<file path="src/rtl/mem_arb_pkg.sv">
// Shared encodings and default constants for the fetch/data memory port arbiter.
package mem_arb_pkg;

    typedef enum logic [1:0] {
        IDLE = 2'b00,
        BUSY = 2'b01,
        RESP = 2'b10
    } arb_state_e;

    typedef enum logic [1:0] {
        NONE   = 2'b00,
        IFETCH = 2'b01,
        DATA   = 2'b10
    } arb_owner_e;

    localparam int DEF_STARVE_LIMIT = 4;
    localparam int DEF_TIMEOUT      = 64;
    localparam int STARVE_W         = 3;

endpackage

</file>
<file path="src/rtl/arb_timeout_counter.sv">
// Cycle counter for one memory transaction; o_expire flags the last allowed BUSY cycle.
module arb_timeout_counter
    import mem_arb_pkg::*;
#(
    parameter int TIMEOUT = DEF_TIMEOUT
) (
    input  logic clk,
    input  logic rst,
    input  logic i_clear,
    input  logic i_enable,
    output logic o_expire
);

    localparam int CNT_W = (TIMEOUT > 1) ? $clog2(TIMEOUT) : 1;

    logic [CNT_W-1:0] r_count;

    // NOTE: sequential state is written with non-blocking assignments so every
    // flop samples pre-edge values regardless of block evaluation order.
    always_ff @(posedge clk) begin
        if (rst || i_clear) begin
            r_count <= '0;
        end else if (i_enable) begin
            r_count <= r_count + 1'b1;
        end
    end

    assign o_expire = (r_count == CNT_W'(TIMEOUT - 1));

endmodule

</file>
<file path="src/rtl/mem_port_arbiter.sv">
// Serialises fetch and data accesses onto one variable-latency memory port.
// Data has priority; a saturating counter forces a fetch grant after STARVE_LIMIT data grants.
module mem_port_arbiter
    import mem_arb_pkg::*;
#(
    parameter int DATA_W       = 16,
    parameter int ADDR_W       = 16,
    parameter int STARVE_LIMIT = DEF_STARVE_LIMIT,
    parameter int TIMEOUT      = DEF_TIMEOUT
) (
    input  logic              clk,
    input  logic              rst,
    input  logic              i_req,
    input  logic [ADDR_W-1:0] i_addr,
    output logic              i_done,
    output logic [DATA_W-1:0] i_rdata,
    output logic              i_stall,
    input  logic              d_req,
    input  logic              d_wr,
    input  logic [ADDR_W-1:0] d_addr,
    input  logic [DATA_W-1:0] d_wdata,
    output logic              d_done,
    output logic [DATA_W-1:0] d_rdata,
    output logic              d_stall,
    output logic              mem_req,
    output logic              mem_wr,
    output logic [ADDR_W-1:0] mem_addr,
    output logic [DATA_W-1:0] mem_wdata,
    input  logic [DATA_W-1:0] mem_rdata,
    input  logic              mem_done,
    output logic              err
);

    arb_state_e          r_state;
    arb_owner_e          r_owner;
    logic [STARVE_W-1:0] r_starve_cnt;
    logic                r_i_done;
    logic                r_d_done;
    logic [DATA_W-1:0]   r_i_rdata;
    logic [DATA_W-1:0]   r_d_rdata;
    logic                r_mem_req;
    logic                r_mem_wr;
    logic [ADDR_W-1:0]   r_mem_addr;
    logic [DATA_W-1:0]   r_mem_wdata;
    logic                r_err;

    logic                w_starved;
    logic                w_grant_data;
    logic                w_expire;
    logic                w_finish;
    logic [DATA_W-1:0]   w_resp_data;

    assign w_starved    = (r_starve_cnt >= STARVE_W'(STARVE_LIMIT));
    assign w_grant_data = d_req && (!w_starved || !i_req);
    assign w_finish     = mem_done || w_expire;
    // An aborted transaction returns zero rather than whatever is on the bus.
    assign w_resp_data  = mem_done ? mem_rdata : '0;

    arb_timeout_counter #(
        .TIMEOUT (TIMEOUT)
    ) u_timeout (
        .clk      (clk),
        .rst      (rst),
        .i_clear  (r_state != BUSY),
        .i_enable ((r_state == BUSY) && !mem_done),
        .o_expire (w_expire)
    );

    always_ff @(posedge clk) begin
        if (rst) begin
            r_state      <= IDLE;
            r_owner      <= NONE;
            r_starve_cnt <= '0;
            r_i_done     <= 1'b0;
            r_d_done     <= 1'b0;
            r_i_rdata    <= '0;
            r_d_rdata    <= '0;
            r_mem_req    <= 1'b0;
            r_mem_wr     <= 1'b0;
            r_mem_addr   <= '0;
            r_mem_wdata  <= '0;
            r_err        <= 1'b0;
        end else begin
            r_i_done <= 1'b0;
            r_d_done <= 1'b0;
            case (r_state)
                IDLE: begin
                    if (w_grant_data) begin
                        r_owner     <= DATA;
                        r_mem_req   <= 1'b1;
                        r_mem_wr    <= d_wr;
                        r_mem_addr  <= d_addr;
                        r_mem_wdata <= d_wdata;
                        r_state     <= BUSY;
                        // Data only wins over a waiting fetch below the limit, so this saturates.
                        if (i_req) begin
                            r_starve_cnt <= r_starve_cnt + 1'b1;
                        end
                    end else if (i_req) begin
                        r_owner      <= IFETCH;
                        r_mem_req    <= 1'b1;
                        r_mem_wr     <= 1'b0;
                        r_mem_addr   <= i_addr;
                        r_starve_cnt <= '0;
                        r_state      <= BUSY;
                    end
                end
                BUSY: begin
                    if (w_finish) begin
                        if (r_owner == DATA) begin
                            r_d_rdata <= w_resp_data;
                            r_d_done  <= 1'b1;
                        end else if (r_owner == IFETCH) begin
                            r_i_rdata <= w_resp_data;
                            r_i_done  <= 1'b1;
                        end
                        if (!mem_done) begin
                            r_err <= 1'b1;
                        end
                        r_mem_req <= 1'b0;
                        r_mem_wr  <= 1'b0;
                        r_state   <= RESP;
                    end
                end
                RESP: begin
                    r_owner <= NONE;
                    r_state <= IDLE;
                end
                default: begin
                    r_owner <= NONE;
                    r_state <= IDLE;
                end
            endcase
        end
    end

    assign i_done    = r_i_done;
    assign i_rdata   = r_i_rdata;
    assign i_stall   = i_req & ~r_i_done;
    assign d_done    = r_d_done;
    assign d_rdata   = r_d_rdata;
    assign d_stall   = d_req & ~r_d_done;
    assign mem_req   = r_mem_req;
    assign mem_wr    = r_mem_wr;
    assign mem_addr  = r_mem_addr;
    assign mem_wdata = r_mem_wdata;
    assign err       = r_err;

endmodule

</file>
<file path="config.mk">
export PLATFORM = ihp-sg13g2
export DESIGN_NAME = mem_port_arbiter
export DESIGN_NICKNAME = d
export VERILOG_FILES = /design/src/rtl/mem_arb_pkg.sv /design/src/rtl/arb_timeout_counter.sv /design/src/rtl/mem_port_arbiter.sv
export SDC_FILE = /design/constraint.sdc
export NUM_CORES = 1
export LEC_CHECK = 0
export BUFFER_PORTS_ARGS = -buffer_cell sg13g2_buf_2
export CORE_MARGIN = 25
export CORE_UTILIZATION = 40
export DETAILED_ROUTE_END_ITERATION = 12
export PLACE_DENSITY = 0.7
export SYNTH_ARGS = -nofsm -noshare
export SYNTH_HDL_FRONTEND = slang
export SYNTH_HIERARCHICAL = 1
export SYNTH_SLANG_ARGS = --single-unit
</file>
<file path="constraint.sdc">
create_clock -name clk -period 2 [get_ports clk]
set_clock_uncertainty 0.1 [all_clocks]
set_input_delay 0.2 -clock clk [delete_from_list [all_inputs] [get_ports clk]]
set_output_delay 0.2 -clock clk [all_outputs]
set_load 0.005 [all_outputs]
</file>
### Word-level counts from Yosys, hierarchy flattened

Index checks and enable logic that the tools add are counted.

| operators by class | value |
|---|---|
| reduce and logical (&&, ||, !) cells | 22 |
| equality and inequality tests | 7 |
| magnitude comparators | 1 |
| multiplexer cells | 21 |
| $add $sub $neg | 2 |
| bitwise gates (word level) | 8 |

Operators with widths:

| kind | count |
|---|---|
| 16-bit two-way mux | 3 |
| 2-bit AND reduction | 5 |
| 3-bit two-way mux | 3 |
| 3-bit AND reduction | 3 |
| 2-bit two-way mux | 4 |
| 2-bit one-hot mux with 2 select lines | 2 |
| 1-bit two-way mux | 7 |
| 6-bit by 1-bit adder with 6-bit output (second input constant) | 1 |
| 6-bit equality test (second input constant) | 1 |
| 1-bit inverter | 6 |
| 2-bit by 1-bit equality test with 1-bit output (second input constant) | 2 |
| 1-bit one-hot mux with 2 select lines | 2 |
| 4-bit AND reduction | 1 |
| 2-bit nonzero test | 2 |
| 4-bit OR reduction | 1 |
| 3-bit by 1-bit adder with 3-bit output (second input constant) | 1 |
| 3-bit greater-or-equal comparator (second input constant) | 1 |
| 1-bit logical NOT | 3 |
| 1-bit logical OR | 3 |
| 3-bit inequality test (second input constant) | 1 |
| 3-bit OR reduction | 1 |
| 1-bit AND | 2 |
| 2-bit equality test (second input constant) | 1 |
| 1-bit logical AND | 2 |
| other kinds (3) | 3 |

| storage, ports and cells | value |
|---|---|
| word-level logic and storage cells | 74 |
| flip-flop bits (word level) | 82 |

### Depth between registers and ports, before layout

Gate-level depths: netlist of the first run.

| logic depth | value |
|---|---|
| word-level depth | 6 |
| gate-level depth with buffers | 8 |
| depth with buffers taken out | 6 |

### By module

The synthesis of the first run kept the hierarchy.

Modules (own cells, without submodules):

| module | times used | area each (um2) | cells each | seq. area each (um2) |
|---|---|---|---|---|
| mem_port_arbiter | 1 | 6364.9 | 371 | 3723.1 |
| arb_timeout_counter | 1 | 531.6 | 31 | 293.9 |

### Worst setup path after synthesis of the first run

No wires, ideal clock.

| timing path | value |
|---|---|
| path type | reg2reg |
| from | register u_timeout.r_count[0] |
| to | register r_i_rdata[10] (netlist: i_rdata[10]) |
| setup time | 0.126 ns |
| arrival | 1.039 ns |
| cell stages (with the launch flop) | 8 |
| required time | 1.774 ns |
| slack | 0.735 ns |
| path through | dfrbpq_1 -> nand4_1 -> nor2_1 -> nor2_2 -> nor3_2 -> buf_8 -> nand3_1 -> a21oi_1 |

| on the way | value |
|---|---|
| longest elaborated chain between the ends | 3 |

Ends and longest elaborated chain:

| what | RTL line | RTL |
|---|---|---|
| from (decl) | arb_timeout_counter.sv:16 | `logic [CNT_W-1:0] r_count;` |
| from (signal assigned) | arb_timeout_counter.sv:24 | `r_count <= r_count + 1'b1;` |
| 6-bit equality test | arb_timeout_counter.sv:28 | `assign o_expire = (r_count == CNT_W'(TIMEOUT - 1));` |
| via w_expire | mem_port_arbiter.sv:49 | `logic w_expire;` |
| 1-bit logical OR | mem_port_arbiter.sv:55 | `assign w_finish = mem_done \|\| w_expire;` |
| 4-bit AND reduction (no source line) | - |  |
| to (signal assigned) | mem_port_arbiter.sv:114 | `r_i_rdata <= w_resp_data;` |
| to (decl) | mem_port_arbiter.sv:39 | `logic [DATA_W-1:0] r_i_rdata;` |

The timed path passes the listed nets, and every way through them passes these cells.
A chain may end at the register's enable or synchronous reset.

### Worst setup path in the final report of the first run

| timing path | value |
|---|---|
| from | register r_state[1] |
| to | register r_mem_addr[15] (netlist: mem_addr[15]) |

| on the way | value |
|---|---|
| longest elaborated chain between the ends | 2 |

Ends and longest elaborated chain:

| what | RTL line | RTL |
|---|---|---|
| from (decl) | mem_port_arbiter.sv:34 | `arb_state_e r_state;` |
| from (signal assigned) | mem_port_arbiter.sv:71 | `r_state <= IDLE;` |
| from (signal assigned) | mem_port_arbiter.sv:94 | `r_state <= BUSY;` |
| from (signal assigned) | mem_port_arbiter.sv:105 | `r_state <= BUSY;` |
| 2-bit logical NOT | mem_port_arbiter.sv:86 | `case (r_state)` |
| 2-bit AND reduction (no source line) | - |  |
| to (signal assigned) | mem_port_arbiter.sv:92 | `r_mem_addr <= d_addr;` |
| to (signal assigned) | mem_port_arbiter.sv:103 | `r_mem_addr <= i_addr;` |
| to (decl) | mem_port_arbiter.sv:43 | `logic [ADDR_W-1:0] r_mem_addr;` |

No other way between the ends.

==> results of run 1 <==
==> final cells by class <==
cell class	instances	area [µm²]	area share (%)
clock buffers	17	392	3.86
clock inverters	14	76.2	0.750
inverters	20	109	1.07
multi-input cells	265	2390	23.5
flip-flops and latches	82	4020	39.5
tie cells	82	595	5.86
repair buffers	243	2580	25.4
==> kinds of logic after synthesis <==
logic type             count (synthesis)
AND/OR/NAND/NOR                      165
AO/OA/AOI/OAI                         96
flip-flops                            82
buffers and inverters                 53
XOR/XNOR                               4
other                                  2
==> cells in the mapped netlist, drive strengths merged <==
cell type and n:
dfrbpq 82, nand4 3, xor2 2, o21ai 4, inv 20, buf 33, and2 2, nand2b 6
and3 1, nor3 7, or2 3, xnor2 2, a21oi 74, nand3 38, or3 4, nand2 89
nor2b 2, tiehi 2, nor2 10, a22oi 1, a221oi 17
==> how the worst max path moves through the flow <==
stage                         startpoint           end  slack [ps]  cells after the start
floorplan           u_timeout/r_count[0]   i_rdata[10]         730                      7
global placement    u_timeout/r_count[0]    i_rdata[5]         590                      7
detailed placement                 d_req   mem_addr[7]         440                      7
CTS                           r_state[1]   mem_addr[8]         280                      7
global route                  r_state[1]  mem_addr[15]          80                      6
finish                        r_state[1]  mem_addr[15]         220                      6
==> flip-flops by register name, indices dropped and copies added (netlist names) <==
name / cells
d_rdata: 16
i_rdata: 16
mem_addr: 16
mem_wdata: 16
u_timeout/r_count: 6
r_starve_cnt: 3
r_owner: 2
r_state: 2
d_done: 1
err: 1
i_done: 1
mem_req: 1
mem_wr: 1
==> metal layers <==
layer	track usage, %	share of wire [%]
Metal2	18.9	56
Metal4	0	1.4
Metal3	10.6	42
Metal5	0	0
==> worst max-delay path, delay by kind of cell, from the launching register on <==
| family | cells | cell delay, ps |
|---|---|---|
| AOI/OAI and AO/OA | 2 | 460 |
| buffers and inverters | 3 | 730 |
| DFF | 1 | 190 |
| and+or+nand+nor | 1 | 180 |
==> stage by stage <==
stage,cell area (µm²),setup slack (ps),cells,hold WS (ps)
after global placement,8680,594,630,173
after global routing,10200,81.3,723,3.80
after detailed placement,8680,445,630,179
after floorplan,7480,735,482,159
final,10200,220,723,14.5
after CTS,10200,277,723,4.42
==> power breakdown <==
| group | switching (mW) | internal (mW) |
|---|---|---|
| combinational | 0.179 | 0.200 |
| sequential | 0.0225 | 2.30 |
| clock | 0.447 | 0.624 |
| total | 0.649 | 3.13 |
==> flow_summary.toml, run 1 <==
[drt]
drc = 0
firstDrtPassIters = 4
avgViaCountPerCell = 5.12
num_vias = 3701
wl_metal4_um = 241
routed_wl_um = 17400
drt_iter0_drc = 240
drt-metal2-wl_um = 9820
wl_metal3_um = 7330
ant_nets = 0
post_drt_wl_per_cell_um = 24.0

[global_routing]
antenna_found_initial = 0
overflow = 0
grt_pass1_wl_um = 26800
track_usage_pct = 7.14
grt_max_degree = 17
grt_pass1_vias = 3877

[logic_synthesis]
ys_warn_count = 4
yosysSeqAreaShare_pct = 58.2
synth_comb_area_leader = "simple AND/OR/NAND/NOR gates"
netlist_top_cells_area = "dfrbpq_1, a21oi_1, nand2_1"
synth-seq-cells = 82
synthXorXnorAreaFrac_pct = 0.842
yosysTopAreaCell = "dfrbpq_1"
netlist_instances = 402
synthesis.area_mm2 = 0.00690
ys_types = 28
synth_top_area_share_pct = 58.2
syn_area_per_cell_um2 = 17.2
synth_compound_area_share_pct = 14.0
synth_simple_gate_area_share_pct = 19.8
synth.mux.area_fraction_pct = 0

[min_path]
holdPathEnd = "mem_addr[14]"
whs_path_depth = 3
hold_path_class = "in2reg"
min-delay-start = "d_addr[14]"

[sta]
max_freq_ghz = 0.562
worstMarginPinSlew_ps = 406
grt_setup_unrepaired = "no"
setup_viol = 0
fin_crit_ps = 1780
hold_viol = 0
finalMaxSlewViolations = 0
relSlewSlack_pct = 83.8
setup-tns-final_ps = 0
finalCritPeriodShare_pct = 89.0
drv_fanout = 1

[critical_path]
critPathMaxStageDelay_ps = 410
r2r_slack_ps = 220
start_kind = "flop"
path_class = "reg2reg"
worstPathArrival_ps = 1890
worstPathCellList = "nor2_1 > o21ai_1 > buf_1 > buf_1 > a221oi_1 > dlygate4sd3_1"
cp.required_ps = 2110
cp_slowest_cell = "dlygate4sd3_1"
worstPathMaxFanout = 8
rr_worst_depth = 6
r2r-end = "mem_addr[15]"
endpoint_kind = "flop"
cp_common_cell = "buf_1"
r2r_start = "r_state[1]"

[die]
nWellTaps = 0
ioPinCount = 141
die_w_um = 181
row_count = 34
start_util_pct = 41.1
dieArea_mm2 = 0.0329
die_h_um = 181
core_area_mm2 = 0.0168

[placed_design]
dp_hpwl_um = 13500
gp_congestion = 0.541
numPortBuffers = 140

[cts]
cts_tree = "done"
clock-sinks = 82
clk_path_buf_depth = 2
cts_setup_buffers = 0
cts_max_level = 4
cts_hold_buf = 62
cts-root-buf = "buf_4"
insertion_delay_ps = 330
cts_resized = 0
numCtsBuffers = 17
clk_pin_slew_worst_paths_ps = 30

[outcome]
violations = "max-fanout violations"
status = "finished with violations"

[layout]
layout_common_cells = "buf_2, nand2_1, dfrbpq_1, tiehi, a21oi_1"
fillCellCount = 889
syn2layout_area_growth_pct = 47.3
fin_util_pct = 60.5
drive_gt1_share_pct = 22.5
layout_commonest_cell = "buf_2"
nets = 781
diodes = 0

[power_and_ir_drop]
power.total_mw = 3.78
leakage_nw = 478
ir_drop_uv = 4900
powerDensity_mw_per_mm2 = 372

[flow_run]
cap_violations = 0
(Power assumes the default switching activity.)
==> run 2: changes to the inputs <==
- ABC_AREA: not set -> 1
- CTS_CLUSTER_SIZE: not set -> 8
==> flow_summary.toml, run 2 <==
[critical_path]
setup.worst_path.start = "u_timeout/r_count[2]"
endpoint_kind = "flop"
crit_end = "d_rdata[1]"
crit_family = "simple AND/OR/NAND/NOR gates"
worstPathArrival_ps = 1610
worstPathMaxFanout = 6
path_class = "reg2reg"
cp.buffers_inverters = 3
critPathMaxStageDelay_ps = 190
cp.required_ps = 2110
r2r_slack_ps = 500
worstPathCellList = "inv_1 > nor3_1 > and3_1 > nor2_1 > nor2_2 > nand2_2 > buf_1 > buf_1 > nor2_2 > a21oi_1 > nor2_1"
rr_worst_depth = 11
r2r-end = "d_rdata[1]"
start_kind = "flop"
cp_slowest_cell = "dfrbpq_1"
r2r_start = "u_timeout/r_count[2]"
cp.depth = 11

[logic_synthesis]
synthesis.area_mm2 = 0.00690
synth_compound_area_share_pct = 15.9
ys_warn_count = 4
synth_top_area_share_pct = 58.2
synth_simple_gate_area_share_pct = 19.4
yosysTopAreaCell = "dfrbpq_1"
ys_types = 20
synthFlopType = "dfrbpq_1"
synth-seq-cells = 82
post-synth-top-count-cell = "a21oi_1"
yosys-top-cells-count = "a21oi_1, dfrbpq_1, nor2_1"
yosysSeqAreaShare_pct = 58.2
netlist_top_cells_area = "dfrbpq_1, a21oi_1, nor2_1"
synth.mux.area_fraction_pct = 0
netlist_instances = 423
synth_comb_area_leader = "simple AND/OR/NAND/NOR gates"
syn_area_per_cell_um2 = 16.3
synthXorXnorAreaFrac_pct = 0.210

[drt]
post_drt_wl_per_cell_um = 22.7
ant_nets = 0
avgViaCountPerCell = 4.87
wl_metal3_um = 8130
drc = 0
drt_iter0_drc = 134
firstDrtPassIters = 4
num_vias = 3510
routed_wl_um = 16400
wl_metal4_um = 269
drt-metal2-wl_um = 7960

[cts]
cts_setup_buffers = 0
cts_tree = "done"
cts-root-buf = "buf_4"
numCtsBuffers = 17
clk_pin_slew_worst_paths_ps = 40
insertion_delay_ps = 330
clock-sinks = 82
clk_path_buf_depth = 2
cts_max_level = 4

[layout]
drive_gt1_share_pct = 26.1
multi_input_area_mm2 = 0.00245
final_area_mm2 = 0.00983
diodes = 0
syn2layout_area_growth_pct = 42.5
layout_commonest_cell = "buf_2"
fillCellCount = 917
seqCellArea_mm2 = 0.00402
fin_cells = 721
layout_common_cells = "buf_2, a21oi_1, dfrbpq_1, tiehi, nor2_1"
fin_util_pct = 58.6
nets = 779

[power_and_ir_drop]
ir_drop_uv = 9980
powerDensity_mw_per_mm2 = 381
leakage_nw = 492

[global_routing]
antenna_found_initial = 0
grt_pass1_wl_um = 24900
track_usage_pct = 6.70
grt_pass1_vias = 3689
overflow = 0
grt_max_degree = 17

[sta]
hold_viol = 0
fin_crit_ps = 1500
drv_fanout = 1
relSlewSlack_pct = 91.3
grt_setup_unrepaired = "no"
setup_viol = 0
worstMarginPinSlew_ps = 217
max_freq_ghz = 0.665
finalCritPeriodShare_pct = 75.1
setup-tns-final_ps = 0
finalMaxSlewViolations = 0
setup_ws_ps = 497

[outcome]
status = "finished with violations"
violations = "max-fanout violations"

[die]
die_h_um = 181
ioPinCount = 141
start_util_pct = 41.1
nWellTaps = 0
row_count = 34
dieArea_mm2 = 0.0329
core_area_mm2 = 0.0168
die_w_um = 181

[placed_design]
dp_hpwl_um = 13100
place_ws_ps = 510
placed_cell_area_mm2 = 0.00879
gp_congestion = 0.559
numPortBuffers = 140
dp_cells = 655

[min_path]
hold_path_class = "in2reg"

[flow_run]
cap_violations = 0
run 2: cell types whose count changed after synthesis, sizes merged, moves of 17 or more:
cell and delta:
a221oi -17, nand2 -54, nor2b +19, nor2 +75
nand3 -34, o21ai +29
run 2: worst min path at each step:
stage / start / endpoint / slack, ps / cells past startpoint
6_report: i_addr[13] / mem_addr[13] / 7 / 3
5_1_grt: mem_rdata[7] / d_rdata[7] / 4 / 5
4_1_cts: d_addr[10] / mem_addr[10] / 2 / 4
3_5_place_dp: r_starve_cnt[1] / r_starve_cnt[1] / 180 / 2
3_3_place_gp: r_starve_cnt[1] / r_starve_cnt[1] / 170 / 2
2_1_floorplan: r_starve_cnt[1] / r_starve_cnt[1] / 160 / 2
run 2: tightest hold or removal path, delay by kind of cell:
family | cells | cell delay [ps]
compound gates | 2 | 150
buf+inv | 1 | 60
run 2: kinds of logic (layout without fill, tap and decap cells):
logic type / Yosys count / in the layout
AND/OR/NAND/NOR: 158 / 158
AO/OA/AOI/OAI: 121 / 121
flip-flops: 82 / 82
buffers and inverters: 59 / 277
other: 2 / 82
XOR/XNOR: 1 / 1
run 2: area by class of cell:
type                    instances  share of cell area (%)
flip-flops and latches         82                    40.9
multi-input cells             280                    25.0
repair buffers                212                    21.5
inverters                      34                    1.90
clock buffers                  17                    3.99
tie cells                      82                    6.05
clock inverters                14                   0.775
run 2: per-stage QoR:
stage / power [mW] / hold slack, ps
global route: 3.89 / 3.95
detailed placement: 2.67 / 179
global placement: 2.66 / 172
finish: 3.75 / 7.06
CTS: 3.77 / 2.11
floorplan: 2.52 / 162
run 2: what timing repair did:
item	CTS	global route
hold buffers	33	2
endpoints found under the hold margin	37	2
resized for setup	0	0
run 2: where the power goes:
group / total, mW / switching (mW) / internal [mW]
combinational: 0.342 / 0.177 / 0.165
clock: 1.06 / 0.433 / 0.624
sequential: 2.35 / 0.0293 / 2.32
run 2: metal layers:
metal / share of wire [%] / vias up / global-route usage (%)
Metal1: - / 1943 / -
Metal2: 49 / 1523 / 15.4
Metal3: 50 / 44 / 11.8
Metal4: 1.6 / 0 / 0
Metal5: 0 / - / 0
